## src/rtl/quad_seq_pkg.sv

```systemverilog
// Shared types and constants for the quadratic_sequence sequencer.
package quad_seq_pkg;

  localparam int unsigned TERM_W = 5;
  localparam int unsigned RES_W  = 2;
  localparam int unsigned DOUT_W = 4;

  localparam int unsigned ERR_OVF  = 0;
  localparam int unsigned ERR_UNDR = 1;

  typedef enum logic [2:0] {
    StIdle,
    StWr,
    StGap,
    StRd,
    StWait
  } state_e;

endpackage

```

## src/rtl/quad_seq_fifo.sv

```systemverilog
// Term buffer: DEPTH x WIDTH FIFO with push, pop, flush and fill level.
module quad_seq_fifo #(
  parameter int unsigned DEPTH = 4,
  parameter int unsigned WIDTH = 5
) (
  input  logic                     i_clk,
  input  logic                     i_rst,
  input  logic                     i_push,
  input  logic                     i_pop,
  input  logic                     i_flush,
  input  logic [WIDTH-1:0]         i_wdata,
  output logic [WIDTH-1:0]         o_rdata,
  output logic [$clog2(DEPTH):0]   o_count,
  output logic                     o_full,
  output logic                     o_empty
);

  localparam int unsigned AW = $clog2(DEPTH);

  logic [WIDTH-1:0] r_mem [DEPTH];
  logic [AW-1:0]    r_wptr;
  logic [AW-1:0]    r_rptr;
  logic [AW:0]      r_count;
  logic             w_push;
  logic             w_pop;

  assign w_push  = i_push && !o_full;
  assign w_pop   = i_pop && !o_empty;
  assign o_full  = (r_count == (AW + 1)'(DEPTH));
  assign o_empty = (r_count == '0);
  assign o_count = r_count;
  assign o_rdata = r_mem[r_rptr];

  always_ff @(posedge i_clk or posedge i_rst) begin
    if (i_rst) begin
      r_wptr  <= '0;
      r_rptr  <= '0;
      r_count <= '0;
    end else if (i_flush) begin
      r_wptr  <= '0;
      r_rptr  <= '0;
      r_count <= '0;
    end else begin
      if (w_push) r_wptr <= r_wptr + AW'(1);
      if (w_pop)  r_rptr <= r_rptr + AW'(1);
      if (w_push && !w_pop) begin
        r_count <= r_count + (AW + 1)'(1);
      end else if (!w_push && w_pop) begin
        r_count <= r_count - (AW + 1)'(1);
      end
    end
  end

  // Storage needs no reset; pointers define validity.
  always_ff @(posedge i_clk) begin
    if (w_push && !i_flush) r_mem[r_wptr] <= i_wdata;
  end

endmodule

```

## src/rtl/quad_seq_controller.sv

```systemverilog
// Replays buffered terms into the quadratic_sequence core, then reads and captures its result.
// Optional QSEQ_AUTORUN_EN: start a run automatically once TERMS terms are buffered.
module quad_seq_controller
  import quad_seq_pkg::*;
#(
  parameter int unsigned TERMS  = 3,
  parameter int unsigned DEPTH  = 4,
  parameter int unsigned GAP    = 1,
  parameter int unsigned RD_LAT = 1
) (
  input  logic                   i_clk,
  input  logic                   i_rst,
  input  logic                   i_term_we,
  input  logic [TERM_W-1:0]      i_term_wdata,
  input  logic                   i_start,
  input  logic                   i_abort,
  output logic                   o_q_write_en,
  output logic [TERM_W-1:0]      o_q_data,
  output logic                   o_q_read_en,
  input  logic [RES_W-1:0]       i_q_result,
  input  logic [DOUT_W-1:0]      i_q_data,
  output logic [RES_W-1:0]       o_result,
  output logic [DOUT_W-1:0]      o_data,
  output logic                   o_busy,
  output logic                   o_done,
  output logic [1:0]             o_err,
  output logic [$clog2(DEPTH):0] o_count
);

  localparam int unsigned CW    = $clog2(DEPTH) + 1;
  localparam int unsigned IDX_W = $clog2(TERMS + 1);

  state_e             r_state;
  state_e             w_state_d;
  logic [2:0]         r_cnt;
  logic [2:0]         w_cnt_d;
  logic [IDX_W-1:0]   r_idx;
  logic [IDX_W-1:0]   w_idx_d;
  logic               r_write_en;
  logic               r_read_en;
  logic [TERM_W-1:0]  r_q_data;
  logic [RES_W-1:0]   r_result;
  logic [DOUT_W-1:0]  r_data;
  logic               r_busy;
  logic               r_done;
  logic               w_done_d;
  logic [1:0]         r_err;
  logic [1:0]         w_err_d;
  logic               w_capture;
  logic               w_go;
  logic               w_underrun;
  logic               w_start_req;
  logic               w_enough;
  logic               w_push;
  logic               w_pop;
  logic               w_full;
  logic               w_empty;
  logic [TERM_W-1:0]  w_head;
  logic [CW-1:0]      w_count;

  assign w_enough = (w_count >= CW'(TERMS));
`ifdef QSEQ_AUTORUN_EN
  assign w_start_req = i_start || w_enough;
`else
  assign w_start_req = i_start;
`endif

  // A push coinciding with abort is discarded along with the flush.
  assign w_push = i_term_we && !w_full && !i_abort;
  assign w_pop  = (w_state_d == StWr);

  quad_seq_fifo #(
    .DEPTH (DEPTH),
    .WIDTH (TERM_W)
  ) u_fifo (
    .i_clk   (i_clk),
    .i_rst   (i_rst),
    .i_push  (w_push),
    .i_pop   (w_pop),
    .i_flush (i_abort),
    .i_wdata (i_term_wdata),
    .o_rdata (w_head),
    .o_count (w_count),
    .o_full  (w_full),
    .o_empty (w_empty)
  );

  always_comb begin
    w_state_d  = r_state;
    w_cnt_d    = r_cnt;
    w_idx_d    = r_idx;
    w_capture  = 1'b0;
    w_go       = 1'b0;
    w_underrun = 1'b0;
    unique case (r_state)
      StIdle: begin
        if (w_start_req && w_enough) begin
          w_go      = 1'b1;
          w_state_d = StWr;
          w_idx_d   = '0;
        end else if (i_start) begin
          w_underrun = 1'b1;
        end
      end
      StWr: begin
        w_idx_d = r_idx + IDX_W'(1);
        w_cnt_d = '0;
        if (GAP > 0) begin
          w_state_d = StGap;
        end else if (r_idx == IDX_W'(TERMS - 1)) begin
          w_state_d = StRd;
        end
      end
      StGap: begin
        if (r_cnt == 3'(GAP - 1)) begin
          w_state_d = (r_idx == IDX_W'(TERMS)) ? StRd : StWr;
        end else begin
          w_cnt_d = r_cnt + 3'd1;
        end
      end
      StRd: begin
        w_state_d = StWait;
        w_cnt_d   = '0;
      end
      StWait: begin
        if (r_cnt == 3'(RD_LAT - 1)) begin
          w_capture = 1'b1;
          w_state_d = StIdle;
        end else begin
          w_cnt_d = r_cnt + 3'd1;
        end
      end
      default: w_state_d = StIdle;
    endcase

    if (i_abort) begin
      w_state_d  = StIdle;
      w_capture  = 1'b0;
      w_go       = 1'b0;
      w_underrun = 1'b0;
    end
  end

  // Status: cleared when a run launches, then new events are OR-ed in; abort holds.
  always_comb begin
    w_err_d  = r_err;
    w_done_d = r_done;
    if (!i_abort) begin
      if (w_go) begin
        w_err_d  = '0;
        w_done_d = 1'b0;
      end
      if (i_term_we && w_full) w_err_d[ERR_OVF] = 1'b1;
      if (w_underrun)          w_err_d[ERR_UNDR] = 1'b1;
      if (w_capture)           w_done_d = 1'b1;
    end
  end

  always_ff @(posedge i_clk or posedge i_rst) begin
    if (i_rst) begin
      r_state    <= StIdle;
      r_cnt      <= '0;
      r_idx      <= '0;
      r_write_en <= 1'b0;
      r_read_en  <= 1'b0;
      r_q_data   <= '0;
      r_result   <= '0;
      r_data     <= '0;
      r_busy     <= 1'b0;
      r_done     <= 1'b0;
      r_err      <= '0;
    end else begin
      r_state    <= w_state_d;
      r_cnt      <= w_cnt_d;
      r_idx      <= w_idx_d;
      r_write_en <= (w_state_d == StWr);
      r_read_en  <= (w_state_d == StRd);
      r_busy     <= (w_state_d != StIdle);
      r_done     <= w_done_d;
      r_err      <= w_err_d;
      if (w_pop) r_q_data <= w_head;
      if (w_capture) begin
        r_result <= i_q_result;
        r_data   <= i_q_data;
      end
    end
  end

  assign o_q_write_en = r_write_en;
  assign o_q_data     = r_q_data;
  assign o_q_read_en  = r_read_en;
  assign o_result     = r_result;
  assign o_data       = r_data;
  assign o_busy       = r_busy;
  assign o_done       = r_done;
  assign o_err        = r_err;
  assign o_count      = w_count;

endmodule

```

## config.mk

```make
export PLATFORM = ihp-sg13g2
export DESIGN_NAME = quad_seq_controller
export DESIGN_NICKNAME = d
export VERILOG_FILES = /design/src/rtl/quad_seq_pkg.sv /design/src/rtl/quad_seq_fifo.sv /design/src/rtl/quad_seq_controller.sv
export SDC_FILE = /design/constraint.sdc
export NUM_CORES = 1
export LEC_CHECK = 0
export BUFFER_PORTS_ARGS = -buffer_cell sg13g2_buf_2
export CAP_MARGIN = 5
export CORE_MARGIN = 25
export CORE_UTILIZATION = 29
export CTS_CLUSTER_DIAMETER = 150
export CTS_CLUSTER_SIZE = 4
export DETAILED_ROUTE_END_ITERATION = 8
export PLACE_DENSITY = 0.57
export SYNTH_ARGS = -nofsm -noshare
export SYNTH_HDL_FRONTEND = slang
export SYNTH_SLANG_ARGS = --single-unit
```

## constraint.sdc

```tcl
create_clock -name i_clk -period 1.6 [get_ports i_clk]
set_input_delay 0 -clock i_clk [delete_from_list [all_inputs] [get_ports i_clk]]
set_output_delay 0 -clock i_clk [all_outputs]
set_load 0.02 [all_outputs]
```

==> tab_implementation.tex <==
\begin{tabular}{lr}
\hline
Metric & Value \\
\hline
\multicolumn{2}{l}{\textbf{Status}} \\
\quad Outcome & completed \\
\multicolumn{2}{l}{\textbf{Setup path}} \\
\quad Crit path required time & 1.71 ns \\
\quad Longest individual stage delay on the worst path & 0.24 ns \\
\quad Element type at the critical path end & flip-flop \\
\quad Slowest cell on the critical path & dfrbpq\_1 \\
\quad Crit path launch type & flip-flop \\
\quad Critical path class & reg2reg \\
\quad Largest driver fanout on the critical path & 8 \\
\quad Cell breakdown of the critical path & nor3\_2 > nand3\_1 > a21oi\_2 > buf\_1 > nand3b\_1 > mux2\_1 > a21oi\_1 \\
\quad Worst path arrival time & 1.46 ns \\
\multicolumn{2}{l}{\textbf{Routing}} \\
\quad Via-per-instance ratio & 5.796 \\
\quad Via count & 1652 \\
\quad Aggregate routed wire length & 7.569 mm \\
\quad Metal3 routed WL & 3.518 mm \\
\quad Routed wire per std cell & 26.56 um \\
\quad Metal4 WL & 19 um \\
\quad Drt drc & 0 \\
\quad Number of DRC markers in iteration 0 & 89 \\
\quad First-pass detailed-route iteration total & 4 \\
\quad Count of nets left with antenna violations after detail routing & 0 \\
\quad Wire length the detailed router placed on Metal2 & 4.031 mm \\
\multicolumn{2}{l}{\textbf{Synth}} \\
\quad Gate count of the mapped netlist & 202 \\
\quad Post-synthesis compound-gate area fraction & 5.624\% \\
\quad Multiplexer share of the synthesized area & 17.53\% \\
\quad Count leader, synth & dfrbpq\_1 \\
\quad Number of distinct library cells after synthesis & 31 \\
\quad Share of Yosys cell area claimed by the top area cell type & 57.24\% \\
\quad Most area-hungry cell type in the Yosys netlist & dfrbpq\_1 \\
\quad Post-synth top flop & dfrbpq\_1 \\
\quad Portion of the post-synthesis area used by sequential elements & 57.24\% \\
\quad Syn. warnings & 1 \\
\quad Cell types with the highest counts after synthesis & dfrbpq\_1 (52), mux2\_1 (27), nand2\_1 (21) \\
\quad Dominant combinational cell family by area after synthesis & multiplexers \\
\quad Synthesized-area fraction occupied by and/or/nand/nor cells & 13.25\% \\
\quad XOR/XNOR Fraction of Synth Area & 1.631\% \\
\quad Cell area after synthesis & 0.004451 sq mm \\
\quad Yosys reg bits & 52 \\
\quad Most area-consuming cells after synthesis & dfrbpq\_1 (57\%), mux2\_1 (11\%), mux4\_1 (4.3\%) \\
\quad Post-Synthesis Mean Instance Area & 22.03 sq um \\
\multicolumn{2}{l}{\textbf{Die}} \\
\quad Placement row count & 32 \\
\quad Vertical die dimension & 173.9 um \\
\quad Boundary pin count & 36 \\
\quad Area of the core region & 0.01492 sq mm \\
\quad Die area & 0.03024 sq mm \\
\quad Tapcells & 0 \\
\quad Horizontal die dimension & 173.9 um \\
\quad Initial core utilization & 29.83\% \\
\multicolumn{2}{l}{\textbf{STA}} \\
\quad Count of endpoints failing setup in the final report & 0 \\
\quad Relative slew margins & 86.31\% \\
\quad Final Hold Violating Endpoints & 0 \\
\quad Final critical path time including I/O delays and setup & 1.345 ns \\
\quad Min setup slack post-route & 0.2552 ns \\
\quad Max-slew violations & 0 \\
\quad RSZ-0062 raised after global routing & false \\
\quad Transition time at the pin with the least slew margin & 0.3432 ns \\
\quad Setup\_tns & 0 ns \\
\quad Worst clock skew & 0.006672 ns \\
\quad Max Clock Freq & 0.7436 GHz \\
\quad Post-route clock period utilization & 84.05\% \\
\quad Number of max-fanout violations in the final report & 0 \\
\multicolumn{2}{l}{\textbf{Final layout}} \\
\quad Final instance count without filler cells & 285 \\
\quad Final core utilization & 34.86\% \\
\quad FF/Latch Area & 0.002547 sq mm \\
\quad Number of nets at the end of the flow & 299 \\
\quad Number of filler instances in the final layout & 967 \\
\quad Fraction of final layout cells with drive strength greater than 1 & 18.60\% \\
\quad Area of the multi-input gates & 0.001693 sq mm \\
\quad Post-synthesis to final-layout area growth & 16.88\% \\
\quad Antenna Diode Count & 0 \\
\multicolumn{2}{l}{\textbf{Global route}} \\
\quad Vias in the first global route & 1783 \\
\quad Total overflow reported by the global router & 0 \\
\quad Initial antenna violation count & 0 \\
\quad Pin count of the biggest net entering global routing & 9 \\
\quad Global-route usage over all layers & 3.485\% \\
\quad Global-route wire length before repair & 11.99 mm \\
\multicolumn{2}{l}{\textbf{Clocking}} \\
\quad TritonCTS clock tree & done \\
\quad Clock latency at the later pin of the worst-skew pair & 0.24 ns \\
\quad Worst-path clk slew & 0.05 ns \\
\quad Total clock buffers created by CTS & 9 \\
\quad Resized cells post-CTS & 0 \\
\quad Maximum level of the CTS H-tree & 3 \\
\quad Clock sink count & 52 \\
\quad Total setup buffers inserted after CTS & 0 \\
\quad Clock tree root buffer cell & buf\_4 \\
\quad Longest Clk Path Bufs & 2 \\
\multicolumn{2}{l}{\textbf{Power and ir drop}} \\
\quad Combinational group share of total power & 12.1\% \\
\quad Register share of total power & 71.1\% \\
\quad VDD IR-drop max & 0.003470 V \\
\quad Leakage & 0.6300 uW \\
\quad PnR Total Power & 3018 uW \\
\quad Fraction of power spent switching nets & 17.56\% \\
\quad Fraction of power consumed by the clock network & 16.8\% \\
\quad Power spent charging and discharging nets & 530.1 uW \\
\quad Total power density per cell area & 580.2 mW/mm\^{}2 \\
\quad Pint & 2488 uW \\
\multicolumn{2}{l}{\textbf{Place}} \\
\quad Hpwl dp & 5.597 mm \\
\quad Quantity of I/O buffers inserted on ports & 35 \\
\quad Worst setup timing slack at the placement stage & 0.2935 ns \\
\quad Post-placement cell count & 259 \\
\quad Final weighted congestion in routability-driven placement & 0.5255 \\
\multicolumn{2}{l}{\textbf{Job}} \\
\quad Max-cap violations & 0 \\
\multicolumn{2}{l}{\textbf{Worst hold path}} \\
\quad Path class of the lowest-slack min-delay path & in2reg \\
\hline
\end{tabular}
[routing by layer]
layer   global-route usage [%]  share of wire, %  vias up
Metal4                       0              0.25        0
Metal3                   5.911                46        6
Metal1                       -                 -      898
Metal2                   8.264                53      748
Metal5                       0                 0        -
[timing repair]
| item | CTS | global route |
|---|---|---|
| hold buffers | 13 | 0 |
| endpoints found under the hold margin | 30 | 0 |
| endpoints found under the setup margin | 0 | 0 |
[through the flow]
step                      instance area [sq um]  hold slack [ns]
after floorplan                            4589           0.1292
after global placement                     4837           0.1954
after detailed placement                   4837           0.1937
after CTS                                  5202          0.04218
after global routing                       5202          0.04758
final                                      5202          0.04546
[state kept, by name (all words and copies together) (netlist names), 2 cells and up]
signal          flops
u_fifo.r_mem       20
o_q_data            5
o_data              4
r_cnt               3
r_state             3
u_fifo.o_count      3
o_err               2
o_result            2
r_idx               2
u_fifo.r_rptr       2
u_fifo.r_wptr       2
[cell usage in the layout, fill, tap and decap left out]
master         synthesis  routed
buf_2                  3      35
a21oi_2                1       1
xor2_1                 5       5
buf_1                  3      14
o21ai_1               11      11
a221oi_1               1       1
dlygate4sd3_1          0      13
or3_1                  1       1
nand2b_1               4       4
mux4_1                 5       5
nand4_1                1       1
nand3b_1               8       8
a21oi_1                8       8
buf_4                  2       9
nand2_1               21      21
mux2_2                 5       5
a21o_1                 1       1
mux2_1                27      27
nor4_2                 1       1
nor2_1                 9       9
dfrbpq_1              52      52
a22oi_1                2       2
nor2b_1                4       4
nor3_1                 5       5
tiehi                  1      20
nor3_2                 1       1
and2_1                 2       2
a21o_2                 1       1
inv_1                  6      10
nand3_1                8       8
[cell type report]
class                   count  area share [%]
clock buffers               9           2.511
clock inverters             4          0.4186
inverters                   6          0.6278
multi-input cells         132           32.54
flip-flops and latches     52           48.97
tie cells                  20           2.790
repair buffers             62           12.14
[power groups by stage]
stage	Combinational [uW]	Clock, uW	Sequential (uW)
finish	365	508	2150
global route	403	568	2160
CTS	373	522	2150
detailed placement	352	0	2170
global placement	343	0	2170
floorplan	227	0	2180
[cells by family after synthesis]
kind of cell | count (synthesis)
simple gates | 65
flops | 52
mux | 37
compound gates | 25
buf+inv | 17
xor+xnor | 5
other cells | 1
[critical path: cells and delay by family, from the launching register on]
kind,cells,cell delay (ns)
flops,1,0.24
compound gates,2,0.18
buf+inv,1,0.18
mux,1,0.12
simple gates,3,0.50
[final timing paths]
path / from / to / slack, ns / cells past startpoint
setup reg to reg: r_cnt[0] / u_fifo.o_count[0] / 0.26 / 7
min in group asynchronous: i_rst / r_idx[0] / 0.14 / 2
setup / recovery: r_cnt[0] / u_fifo.o_count[0] / 0.26 / 7
hold / removal: i_term_we / u_fifo.r_wptr[0] / 0.05 / 4
max in group asynchronous: i_rst / r_state[1] / 0.99 / 4
hold reg to reg: o_err[1] / o_err[1] / 0.29 / 2
(Power assumes the default switching activity.)
